<file path="src/rtl/spi_sram_responder_pkg.sv">
// Shared definitions for the SPI serial-SRAM responder.
//   - Command opcodes understood by the responder.
//   - FSM state encoding.
package spi_sram_responder_pkg;

  localparam logic [7:0] CMD_WRITE = 8'h02;
  localparam logic [7:0] CMD_READ  = 8'h03;
  localparam logic [7:0] CMD_RDMR  = 8'h05;

  typedef enum logic [2:0] {
    IDLE,
    CMD,
    ADDR_H,
    ADDR_L,
    WRITE,
    READ,
    RDMR,
    IGNORE
  } state_t;

endpackage

</file>
<file path="src/rtl/spi_sram_responder_if.sv">
// Bus bundle for the SPI serial-SRAM responder.
//   SPI side : spi_sck, spi_mosi, spi_cs (active low) in; spi_miso out.
//   Memory   : mem_addr, mem_we, mem_wdata, mem_re out; mem_rdata in
//              (registered read, data valid the clk after mem_re).
//   Status   : active (frame selected), byte_done (1-clk pulse per data byte).
// The responder uses the slave modport; the SPI master / memory side uses master.
interface spi_sram_responder_if #(
  parameter int ADDR_W = 16
);
  logic              spi_sck;
  logic              spi_mosi;
  logic              spi_cs;
  logic              spi_miso;
  logic [ADDR_W-1:0] mem_addr;
  logic              mem_we;
  logic [7:0]        mem_wdata;
  logic              mem_re;
  logic [7:0]        mem_rdata;
  logic              active;
  logic              byte_done;

  modport slave (
    input  spi_sck, spi_mosi, spi_cs, mem_rdata,
    output spi_miso, mem_addr, mem_we, mem_wdata, mem_re, active, byte_done
  );

  modport master (
    output spi_sck, spi_mosi, spi_cs, mem_rdata,
    input  spi_miso, mem_addr, mem_we, mem_wdata, mem_re, active, byte_done
  );
endinterface

</file>
<file path="src/rtl/spi_sram_responder_sync.sv">
// spi_in_sync: oversampling front end for the SPI inputs.
//   clk, rst        : system clock, synchronous active-high reset
//   sck, mosi, cs   : raw asynchronous SPI inputs
//   mosi_s, cs_s    : synchronised mosi / chip select
//   sck_rise        : 1-clk flag, synchronised sck went 0 -> 1
//   sck_fall        : 1-clk flag, synchronised sck went 1 -> 0
// Each input passes through a SYNC_STAGES-deep flop chain. Chains reset to
// the idle bus levels (sck low, cs high) so no edge or select is seen on
// reset release.
module spi_in_sync #(
  parameter int SYNC_STAGES = 2
) (
  input  logic clk,
  input  logic rst,
  input  logic sck,
  input  logic mosi,
  input  logic cs,
  output logic mosi_s,
  output logic cs_s,
  output logic sck_rise,
  output logic sck_fall
);

  localparam logic [2:0] IDLE_LEVEL = 3'b100;  // {cs, mosi, sck}

  logic [2:0] raw;
  logic [2:0] synced;
  logic       sck_prev_reg;

  assign raw = {cs, mosi, sck};

  genvar gi;
  generate
    for (gi = 0; gi < 3; gi++) begin : g_sync
      logic [SYNC_STAGES-1:0] chain_reg;
      always_ff @(posedge clk) begin
        if (rst) chain_reg <= {SYNC_STAGES{IDLE_LEVEL[gi]}};
        else     chain_reg <= {chain_reg[SYNC_STAGES-2:0], raw[gi]};
      end
      assign synced[gi] = chain_reg[SYNC_STAGES-1];
    end
  endgenerate

  always_ff @(posedge clk) begin
    if (rst) sck_prev_reg <= 1'b0;
    else     sck_prev_reg <= synced[0];
  end

  assign mosi_s   = synced[1];
  assign cs_s     = synced[2];
  assign sck_rise = synced[0] & ~sck_prev_reg;
  assign sck_fall = ~synced[0] & sck_prev_reg;

endmodule

</file>
<file path="src/rtl/spi_sram_responder.sv">
// spi_sram_responder: SPI mode-0 target emulating a 23LC1024-style serial
// SRAM (READ 0x03, WRITE 0x02, RDMR 0x05) on a byte-wide memory port.
//   clk, rst : system clock, synchronous active-high reset
//   bus      : spi_sram_responder_if.slave (SPI pins, memory port, status)
// All outputs are registered; SPI inputs are oversampled through spi_in_sync.
module spi_sram_responder
  import spi_sram_responder_pkg::*;
#(
  parameter int         ADDR_W      = 16,
  parameter int         SYNC_STAGES = 2,
  parameter logic [7:0] MODE_BYTE   = 8'h40
) (
  input logic clk,
  input logic rst,
  spi_sram_responder_if.slave bus
);

  logic mosi_s, cs_s, sck_rise, sck_fall;

  spi_in_sync #(.SYNC_STAGES(SYNC_STAGES)) u_sync (
    .clk      (clk),
    .rst      (rst),
    .sck      (bus.spi_sck),
    .mosi     (bus.spi_mosi),
    .cs       (bus.spi_cs),
    .mosi_s   (mosi_s),
    .cs_s     (cs_s),
    .sck_rise (sck_rise),
    .sck_fall (sck_fall)
  );

  state_t            state_reg, state_next;
  logic [2:0]        bit_cnt_reg, bit_cnt_next;
  logic [7:0]        rx_reg, rx_next;
  logic [7:0]        tx_reg, tx_next;
  logic [ADDR_W-1:0] addr_reg, addr_next;
  logic              is_write_reg, is_write_next;
  logic              load_reg, load_next;
  logic              miso_reg, miso_next;
  logic [ADDR_W-1:0] mem_addr_reg, mem_addr_next;
  logic              mem_we_reg, mem_we_next;
  logic              mem_re_reg, mem_re_next;
  logic [7:0]        mem_wdata_reg, mem_wdata_next;
  logic              active_reg, active_next;
  logic              byte_done_reg, byte_done_next;

  logic [7:0]        rx_byte;
  logic [ADDR_W-1:0] addr_shift;
  logic              byte_end;

  assign rx_byte    = {rx_reg[6:0], mosi_s};
  assign addr_shift = {addr_reg[ADDR_W-2:0], mosi_s};
  assign byte_end   = sck_rise && (bit_cnt_reg == 3'd7);

  always_ff @(posedge clk) begin
    if (rst) begin
      state_reg     <= IDLE;
      bit_cnt_reg   <= '0;
      rx_reg        <= '0;
      tx_reg        <= '0;
      addr_reg      <= '0;
      is_write_reg  <= 1'b0;
      load_reg      <= 1'b0;
      miso_reg      <= 1'b0;
      mem_addr_reg  <= '0;
      mem_we_reg    <= 1'b0;
      mem_re_reg    <= 1'b0;
      mem_wdata_reg <= '0;
      active_reg    <= 1'b0;
      byte_done_reg <= 1'b0;
    end else begin
      state_reg     <= state_next;
      bit_cnt_reg   <= bit_cnt_next;
      rx_reg        <= rx_next;
      tx_reg        <= tx_next;
      addr_reg      <= addr_next;
      is_write_reg  <= is_write_next;
      load_reg      <= load_next;
      miso_reg      <= miso_next;
      mem_addr_reg  <= mem_addr_next;
      mem_we_reg    <= mem_we_next;
      mem_re_reg    <= mem_re_next;
      mem_wdata_reg <= mem_wdata_next;
      active_reg    <= active_next;
      byte_done_reg <= byte_done_next;
    end
  end

  always_comb begin
    state_next     = state_reg;
    bit_cnt_next   = bit_cnt_reg;
    rx_next        = rx_reg;
    tx_next        = tx_reg;
    addr_next      = addr_reg;
    is_write_next  = is_write_reg;
    load_next      = mem_re_reg;  // registered memory: data valid one clk after mem_re
    miso_next      = miso_reg;
    mem_addr_next  = mem_addr_reg;
    mem_we_next    = 1'b0;
    mem_re_next    = 1'b0;
    mem_wdata_next = mem_wdata_reg;
    active_next    = ~cs_s;
    byte_done_next = 1'b0;

    if (cs_s) begin
      // Deselect wins over any SCK edge seen in the same clk; a partial byte is dropped.
      state_next   = IDLE;
      bit_cnt_next = '0;
      rx_next      = '0;
      miso_next    = 1'b0;
      load_next    = 1'b0;
    end else begin
      if (load_reg) tx_next = bus.mem_rdata;
      if (sck_rise) begin
        bit_cnt_next = bit_cnt_reg + 3'd1;
        rx_next      = rx_byte;
      end
      // Mode 0: the target changes MISO on the falling edge so it is stable at the next rise.
      if (sck_fall && (state_reg == READ || state_reg == RDMR)) begin
        miso_next = tx_reg[7];
        tx_next   = {tx_reg[6:0], 1'b0};
      end

      case (state_reg)
        IDLE: begin
          state_next   = CMD;
          bit_cnt_next = '0;
        end
        CMD: begin
          if (byte_end) begin
            case (rx_byte)
              CMD_WRITE: begin
                state_next    = ADDR_H;
                is_write_next = 1'b1;
              end
              CMD_READ: begin
                state_next    = ADDR_H;
                is_write_next = 1'b0;
              end
              CMD_RDMR: begin
                state_next = RDMR;
                tx_next    = MODE_BYTE;
              end
              default: state_next = IGNORE;
            endcase
          end
        end
        ADDR_H: begin
          if (sck_rise) addr_next = addr_shift;
          if (byte_end) state_next = ADDR_L;
        end
        ADDR_L: begin
          if (sck_rise) addr_next = addr_shift;
          if (byte_end) begin
            if (is_write_reg) begin
              state_next = WRITE;
            end else begin
              state_next    = READ;
              mem_re_next   = 1'b1;
              mem_addr_next = addr_shift;
            end
          end
        end
        WRITE: begin
          if (byte_end) begin
            mem_we_next    = 1'b1;
            mem_wdata_next = rx_byte;
            mem_addr_next  = addr_reg;
            byte_done_next = 1'b1;
            addr_next      = addr_reg + 1'b1;
          end
        end
        READ: begin
          // Prefetch the next byte as soon as the current one is fully clocked.
          if (byte_end) begin
            byte_done_next = 1'b1;
            addr_next      = addr_reg + 1'b1;
            mem_re_next    = 1'b1;
            mem_addr_next  = addr_reg + 1'b1;
          end
        end
        RDMR: begin
          if (byte_end) tx_next = MODE_BYTE;
        end
        IGNORE: miso_next = 1'b0;
        default: state_next = IDLE;
      endcase
    end
  end

  assign bus.spi_miso  = miso_reg;
  assign bus.mem_addr  = mem_addr_reg;
  assign bus.mem_we    = mem_we_reg;
  assign bus.mem_re    = mem_re_reg;
  assign bus.mem_wdata = mem_wdata_reg;
  assign bus.active    = active_reg;
  assign bus.byte_done = byte_done_reg;

endmodule

</file>
<file path="src/flat_wrapper.sv">
// flat-port wrapper written by rule: the top's interface ports become plain ports
module spi_sram_responder_flat import spi_sram_responder_pkg::*;
#(
  parameter int         ADDR_W      = 16,
  parameter int         SYNC_STAGES = 2,
  parameter logic [7:0] MODE_BYTE   = 8'h40
)
  (clk, rst, bus_spi_sck, bus_spi_mosi, bus_spi_cs, bus_mem_rdata, bus_spi_miso, bus_mem_addr, bus_mem_we, bus_mem_wdata, bus_mem_re, bus_active, bus_byte_done);
  spi_sram_responder_if #(.ADDR_W(ADDR_W)) bus_i ();
  input logic clk;
  input logic rst;
  input wire logic [$bits(bus_i.spi_sck)-1:0] bus_spi_sck;
  input wire logic [$bits(bus_i.spi_mosi)-1:0] bus_spi_mosi;
  input wire logic [$bits(bus_i.spi_cs)-1:0] bus_spi_cs;
  input wire logic [$bits(bus_i.mem_rdata)-1:0] bus_mem_rdata;
  output wire logic [$bits(bus_i.spi_miso)-1:0] bus_spi_miso;
  output wire logic [$bits(bus_i.mem_addr)-1:0] bus_mem_addr;
  output wire logic [$bits(bus_i.mem_we)-1:0] bus_mem_we;
  output wire logic [$bits(bus_i.mem_wdata)-1:0] bus_mem_wdata;
  output wire logic [$bits(bus_i.mem_re)-1:0] bus_mem_re;
  output wire logic [$bits(bus_i.active)-1:0] bus_active;
  output wire logic [$bits(bus_i.byte_done)-1:0] bus_byte_done;
  assign bus_i.spi_sck = bus_spi_sck;
  assign bus_i.spi_mosi = bus_spi_mosi;
  assign bus_i.spi_cs = bus_spi_cs;
  assign bus_i.mem_rdata = bus_mem_rdata;
  assign bus_spi_miso = bus_i.spi_miso;
  assign bus_mem_addr = bus_i.mem_addr;
  assign bus_mem_we = bus_i.mem_we;
  assign bus_mem_wdata = bus_i.mem_wdata;
  assign bus_mem_re = bus_i.mem_re;
  assign bus_active = bus_i.active;
  assign bus_byte_done = bus_i.byte_done;
  spi_sram_responder #(.ADDR_W(ADDR_W), .SYNC_STAGES(SYNC_STAGES), .MODE_BYTE(MODE_BYTE)) u_core (.clk(clk), .rst(rst), .bus(bus_i));
endmodule
</file>
<file path="config.mk">
export PLATFORM = ihp-sg13g2
export DESIGN_NAME = spi_sram_responder_flat
export DESIGN_NICKNAME = d
export VERILOG_FILES = /design/src/rtl/spi_sram_responder_pkg.sv /design/src/rtl/spi_sram_responder_if.sv /design/src/rtl/spi_sram_responder_sync.sv /design/src/rtl/spi_sram_responder.sv /design/src/flat_wrapper.sv
export SDC_FILE = /design/constraint.sdc
export NUM_CORES = 1
export LEC_CHECK = 0
export BUFFER_PORTS_ARGS = -buffer_cell sg13g2_buf_2
export CORE_MARGIN = 18
export CORE_UTILIZATION = 50
export DETAILED_ROUTE_END_ITERATION = 12
export HOLD_SLACK_MARGIN = 0.06
export PLACE_DENSITY_LB_ADDON = 0.05
export SLEW_MARGIN = 20
export SYNTH_ARGS = -nofsm -noshare
export SYNTH_HDL_FRONTEND = slang
export SYNTH_HIERARCHICAL = 1
export SYNTH_SLANG_ARGS = --single-unit
</file>
<file path="constraint.sdc">
create_clock -name clk -period 1.6 [get_ports clk]
set_clock_uncertainty 0.15 [all_clocks]
set_input_delay 0.32 -clock clk [delete_from_list [all_inputs] [get_ports clk]]
set_output_delay 0.32 -clock clk [all_outputs]
set_load 0.05 [all_outputs]
</file>
# After elaboration in Yosys (flattened, before gate mapping)
# Cells that the tools add are included.
[totals] ff_bits=75 in_bits=13 output_inout_bits=29 word_cells=91
[classes] add_sub_neg=2 n_eq_ne=19 mux=24 bitwise=7 reduce_logical=21
[op_table] op="2-to-1 mux 16 bit" n=5
[op_table] op="case mux 16 bit (3 select lines)" n=1
[op_table] op="2-to-1 mux 8 bit" n=5
[op_table] op="case mux 16 bit (2 select lines)" n=1
[op_table] op="adder 16 x 1 -> 16 bit (second input constant)" n=1
[op_table] op="equality test 8 x 2 -> 1 bit (second input constant)" n=2
[op_table] op="case mux 8 bit (2 select lines)" n=1
[op_table] op="equality test 3 bit (second input constant)" n=5
[op_table] op="inequality test 2 x 1 -> 1 bit (second input constant)" n=7
[op_table] op="case mux 3 bit (4 select lines)" n=1
[op_table] op="AND reduction 4 bit" n=3
[op_table] op="OR reduction 3 bit" n=4
[op_table] op="2-to-1 mux 3 bit" n=3
[op_table] op="equality test 8 x 3 -> 1 bit (second input constant)" n=1
[op_table] op="OR reduction 2 bit" n=4
[op_table] op="equality test 3 x 2 -> 1 bit (second input constant)" n=2
[op_table] op="case mux 3 bit (2 select lines)" n=1
[op_table] op="AND reduction 6 bit" n=1
[op_table] op="NOT 1 bit" n=5
[op_table] op="2-to-1 mux 1 bit" n=4
[op_table] op="case mux 1 bit (2 select lines)" n=2
[op_table] op="nonzero test 2 bit" n=2
[op_table] op="nonzero test 4 bit" n=1
[op_table] op="adder 3 x 1 -> 3 bit (second input constant)" n=1
[op_table] op="other kinds (8)" n=10

# Depth between registers and ports, before layout
[depth] word_depth=7 ltp_mapped=10 mapped_depth_nobuf=6

# By module
# The synthesis kept the hierarchy.
[modules_own_cells] mod="spi_sram_responder" n_inst=1 cells_per_inst=522 area_each_um2=7485.9 seq_area_each_um2=3331.2
[modules_own_cells] mod="spi_in_sync" n_inst=1 cells_per_inst=17 area_each_um2=431.8 seq_area_each_um2=342.9

# Worst setup path after synthesis
# OpenSTA, ideal clock, no wires.
[synth_timing] path_kind="reg2reg" startpoint="register u_core.u_sync.g_sync[0].chain_reg[1]" endpoint="register u_core.addr_reg[9]" setup_time_ps=126 t_arrival_ps=1241 t_required_ps=1324 path_slack_ps=83 path_stages_with_launch=9 n_path_buf=2 period_less_slack_ps=1517 cell_sequence="dfrbpq_1 nor2b_1 buf_8 nand4_1 nor3_2 nor2_2 buf_8 a221oi_1 a21oi_1"
[synth_via] elab_chain_cells=4 elab_cells_between_ends=5 cone_classes="2 x eq/ne; 1 x bitwise; 2 x reduce/logical"
[synth_rtl] element="start, declared" line="spi_sram_responder_sync.sv:35" source="logic [SYNC_STAGES-1:0] chain_reg;"
[synth_rtl] element="start signal, assigned" line="spi_sram_responder_sync.sv:37" source="if (rst) chain_reg <= {SYNC_STAGES{IDLE_LEVEL[gi]}};"
[synth_rtl] element="start signal, assigned" line="spi_sram_responder_sync.sv:38" source="else chain_reg <= {chain_reg[SYNC_STAGES-2:0], raw[gi]};"
[synth_rtl] element="bitwise AND 1 bit *" line="spi_sram_responder_sync.sv:51" source="assign sck_rise = synced[0] & ~sck_prev_reg;"
[synth_rtl] element="via u_core.sck_rise" line="spi_sram_responder.sv:18" source="logic mosi_s, cs_s, sck_rise, sck_fall;"
[synth_rtl] element="logical AND 1 bit" line="spi_sram_responder.sv:53" source="assign byte_end = sck_rise && (bit_cnt_reg == 3'd7);"
[synth_rtl] element="inequality test 2 x 1 -> 1 bit (no source line)"
[synth_rtl] element="AND reduction 4 bit (no source line) *"
[synth_rtl] element="end signal, assigned" line="spi_sram_responder.sv:76" source="addr_reg <= addr_next;"
[synth_rtl] element="end, declared" line="spi_sram_responder.sv:36" source="logic [ADDR_W-1:0] addr_reg, addr_next;"
# The timed path passes the listed nets; every way through them passes the cells marked *.
# A chain may end at the register's enable or synchronous reset.

# Final worst setup path
[layout_timing] startpoint="register u_core.state_reg[1]" endpoint="register u_core.mem_addr_reg[14], in the netlist u_core/bus.mem_addr[14]"
[layout_via] elab_chain_cells=3 elab_cells_between_ends=10 cone_classes="7 x eq/ne; 1 x mux; 2 x reduce/logical"
[layout_rtl] element="start, declared" line="spi_sram_responder.sv:32" source="state_t state_reg, state_next;"
[layout_rtl] element="start signal, assigned" line="spi_sram_responder.sv:72" source="state_reg <= state_next;"
[layout_rtl] element="equality test 3 bit or equality test 3 x 2 -> 1 bit (tied branches)" line="spi_sram_responder.sv:124" source="case (state_reg)"
[layout_rtl] element="inequality test 2 x 1 -> 1 bit (no source line), or another cell as far along"
[layout_rtl] element="AND reduction 6 bit (no source line)"
[layout_rtl] element="end signal, assigned" line="spi_sram_responder.sv:80" source="mem_addr_reg <= mem_addr_next;"
[layout_rtl] element="end, declared" line="spi_sram_responder.sv:40" source="logic [ADDR_W-1:0] mem_addr_reg, mem_addr_next;"
# Several ways; a longest one is shown, not always the timed one.

==> flow_summary.json <==
{
  "status": "complete, but fails checks",
  "violations": "fanout limit",
  "min_path_type": "primary input to flop",
  "fin_cells": 701,
  "period_minus_slack_ps": 1487,
  "via_per_inst": 5.765,
  "diodes": 0,
  "maxSlewViolCount": 0,
  "drive_gt1_share_pct": 11.41,
  "finalHoldViolCount": 0,
  "overflow": 0,
  "endpoint_kind": "flop",
  "place_hpwl_um": 12020,
  "grt_pass1_vias": 4257,
  "ys_types": 33,
  "place_inst": 675,
  "ys_ff_latch": 75,
  "coreArea_mm2": 0.01563,
  "ir_drop_uv": 9315,
  "n_fill_cell": 897,
  "r2r-start": "u_core/state_reg[1]",
  "synthFlopType": "dfrbpq_1",
  "seq_area_frac_synth_pct": 46.40,
  "dr.pass1.iters": 4,
  "tightest_slew_ps": 376.8,
  "max_freq_mhz": 672.6,
  "setup_violations": 0,
  "worstPathRequired_ps": 1650,
  "drtIter0Drc": 207,
  "yosys_warnings": 5,
  "wl_per_cell_um": 21.90,
  "yosys-top-cells-area": "dfrbpq_1 46%, a21oi_1 7.6%, o21ai_1 6.5%, nand2_1 6.3%, nor2_1 3.7%",
  "grt_max_degree": 17,
  "die_area_mm2": 0.02619,
  "routabilityCongestion": 0.4786,
  "register_area_mm2": 0.003674,
  "fin_area_mm2": 0.009442,
  "taps": 0,
  "cts_buffer_depth": 2,
  "dieHeight_um": 161.8,
  "start_kind": "flop",
  "timing.rr.end": "u_core/bus.mem_addr[14]",
  "row_count": 33,
  "drv_fanout": 1,
  "worstPathMaxFanout": 8,
  "total_power_mw": 3.931,
  "cts_tree": "done",
  "cts_root_buffer": "buf_4",
  "multi_input_area_mm2": 0.003716,
  "grt_pass1_wl_um": 25560,
  "arrival_ps": 1530,
  "die_w_um": 161.8,
  "slew_headroom_pct": 84.97,
  "drt-total-wl_um": 15350,
  "synth_top_area_share_pct": 46.40,
  "area_delta_synth_final_pct": 19.25,
  "clock_sinks": 75,
  "utilization_pct": 60.42,
  "num_vias": 4041,
  "clkTransAtPathRegs_ps": 30,
  "placed_area_mm2": 0.008943,
  "r2r_slack_ps": 110,
  "leakagePower_nw": 416.5,
  "antenna_found_initial": 0,
  "layout_common_cells": "75 x dfrbpq_1, 75 x tiehi, 68 x nand2_1",
  "hold_ws_ps": 87.75,
  "maxCapViolCount": 0,
  "hold_path.startpoint": "bus_mem_rdata[0]",
  "ioPinCount": 42,
  "ant_nets": 0,
  "min_period_over_period_pct": 92.93,
  "postSynthAreaPerCell_um2": 14.69,
  "syn_area_mm2": 0.007918,
  "preCtsSetupSlack_ps": 84.70,
  "synthCells": 539,
  "worst-r2r-cell-count": 8,
  "layout.nets": 711,
  "timing.setup.tns_ps": 0,
  "start_util_pct": 50.67,
  "hold_depth": 5,
  "grtUsageTotal_pct": 8.336,
  "worst_slack_ps": 113.2,
  "htreeDepth": 4,
  "synth_top_area_cell": "dfrbpq_1",
  "cts_buffers": 17,
  "drc": 0,
  "crit_type": "flop to flop",
  "hold_end": "u_core/tx_reg[0]",
  "clk_latency_ps": 330,
  "p_per_area_mw_per_mm2": 416.3,
  "port_buffers": 41
}
## layout make-up
type,instances,share of cell area (%)
Clock inverter,5,0.2882
Inverter,16,0.9224
Multi-Input combinational cell,394,39.35
Tie cell,75,5.765
Sequential cell,75,38.91
Timing Repair Buffer,119,10.61
Clock buffer,17,4.151
## layer usage
metal	GRT usage (%)	vias up	routed length, µm
Metal5	0	-	0
Metal4	0.06988	0	333
Metal1	-	2148	-
Metal2	19.88	1821	7628
Metal3	14.05	72	7389
## power breakdown
| part | internal [mW] | switching (mW) |
|---|---|---|
| clock network | 0.762 | 0.510 |
| registers | 2.55 | 0.00783 |
| logic | 0.0339 | 0.0702 |
## timing repair
action | CTS | global route
endpoints found under the setup margin | 0 | 39
hold endpoints to repair | 3 | 0
gates resized for setup | 0 | 7
hold buffers | 3 | 0
setup buffers | 0 | 1
## logic make-up after synthesis
| logic type | Yosys count | synth area share (%) |
|---|---|---|
| buffers and inverters | 68 | 6.600 |
| other | 2 | 0.1833 |
| AOI/OAI and AO/OA | 146 | 17.82 |
| and+or+nand+nor | 229 | 25.18 |
| muxes | 7 | 1.604 |
| xor gates and xnor gates | 12 | 2.200 |
| DFF | 75 | 46.40 |
## worst max-delay path by stage
stage / startpoint / end / slack, ps / cells past startpoint
6_report: u_core/state_reg[1] / u_core/bus.mem_addr[14] / 110 / 8
5_1_grt: u_core/u_sync/g_sync[0].chain_reg[1] / u_core/addr_reg[11] / -10 / 7
4_1_cts: u_core/u_sync/g_sync[0].chain_reg[1] / u_core/addr_reg[11] / 70 / 7
3_5_place_dp: u_core/u_sync/g_sync[0].chain_reg[1] / u_core/addr_reg[1] / 80 / 6
3_3_place_gp: u_core/addr_reg[3] / u_core/bus.mem_addr[13] / 100 / 5
2_1_floorplan: u_core/u_sync/g_sync[0].chain_reg[1] / u_core/addr_reg[9] / 80 / 8
## synth_stat cells, drive strengths merged (2+ instances only)
master,count
and2,9
xor2,4
buf,52
tiehi,2
nand2,70
a21oi,67
a22oi,7
and4,4
mux2,7
nor2b,20
dfrbpq,75
xnor2,8
nor4,6
nand3b,4
and3,7
nor2,41
or2,8
nand3,30
nand2b,7
nand4,8
a21o,7
a221oi,8
inv,16
nor3,13
o21ai,57
## worst max-delay path: stages (launching register included)
cell and delay (ps):
dfrbpq_1 250, buf_4 160, nand2b_1 120, buf_1 160, buf_1 180, buf_1 120, nand2_1 50, mux2_1 120
o21ai_1 40
Note: power is estimated with default switching activity, not from simulation.
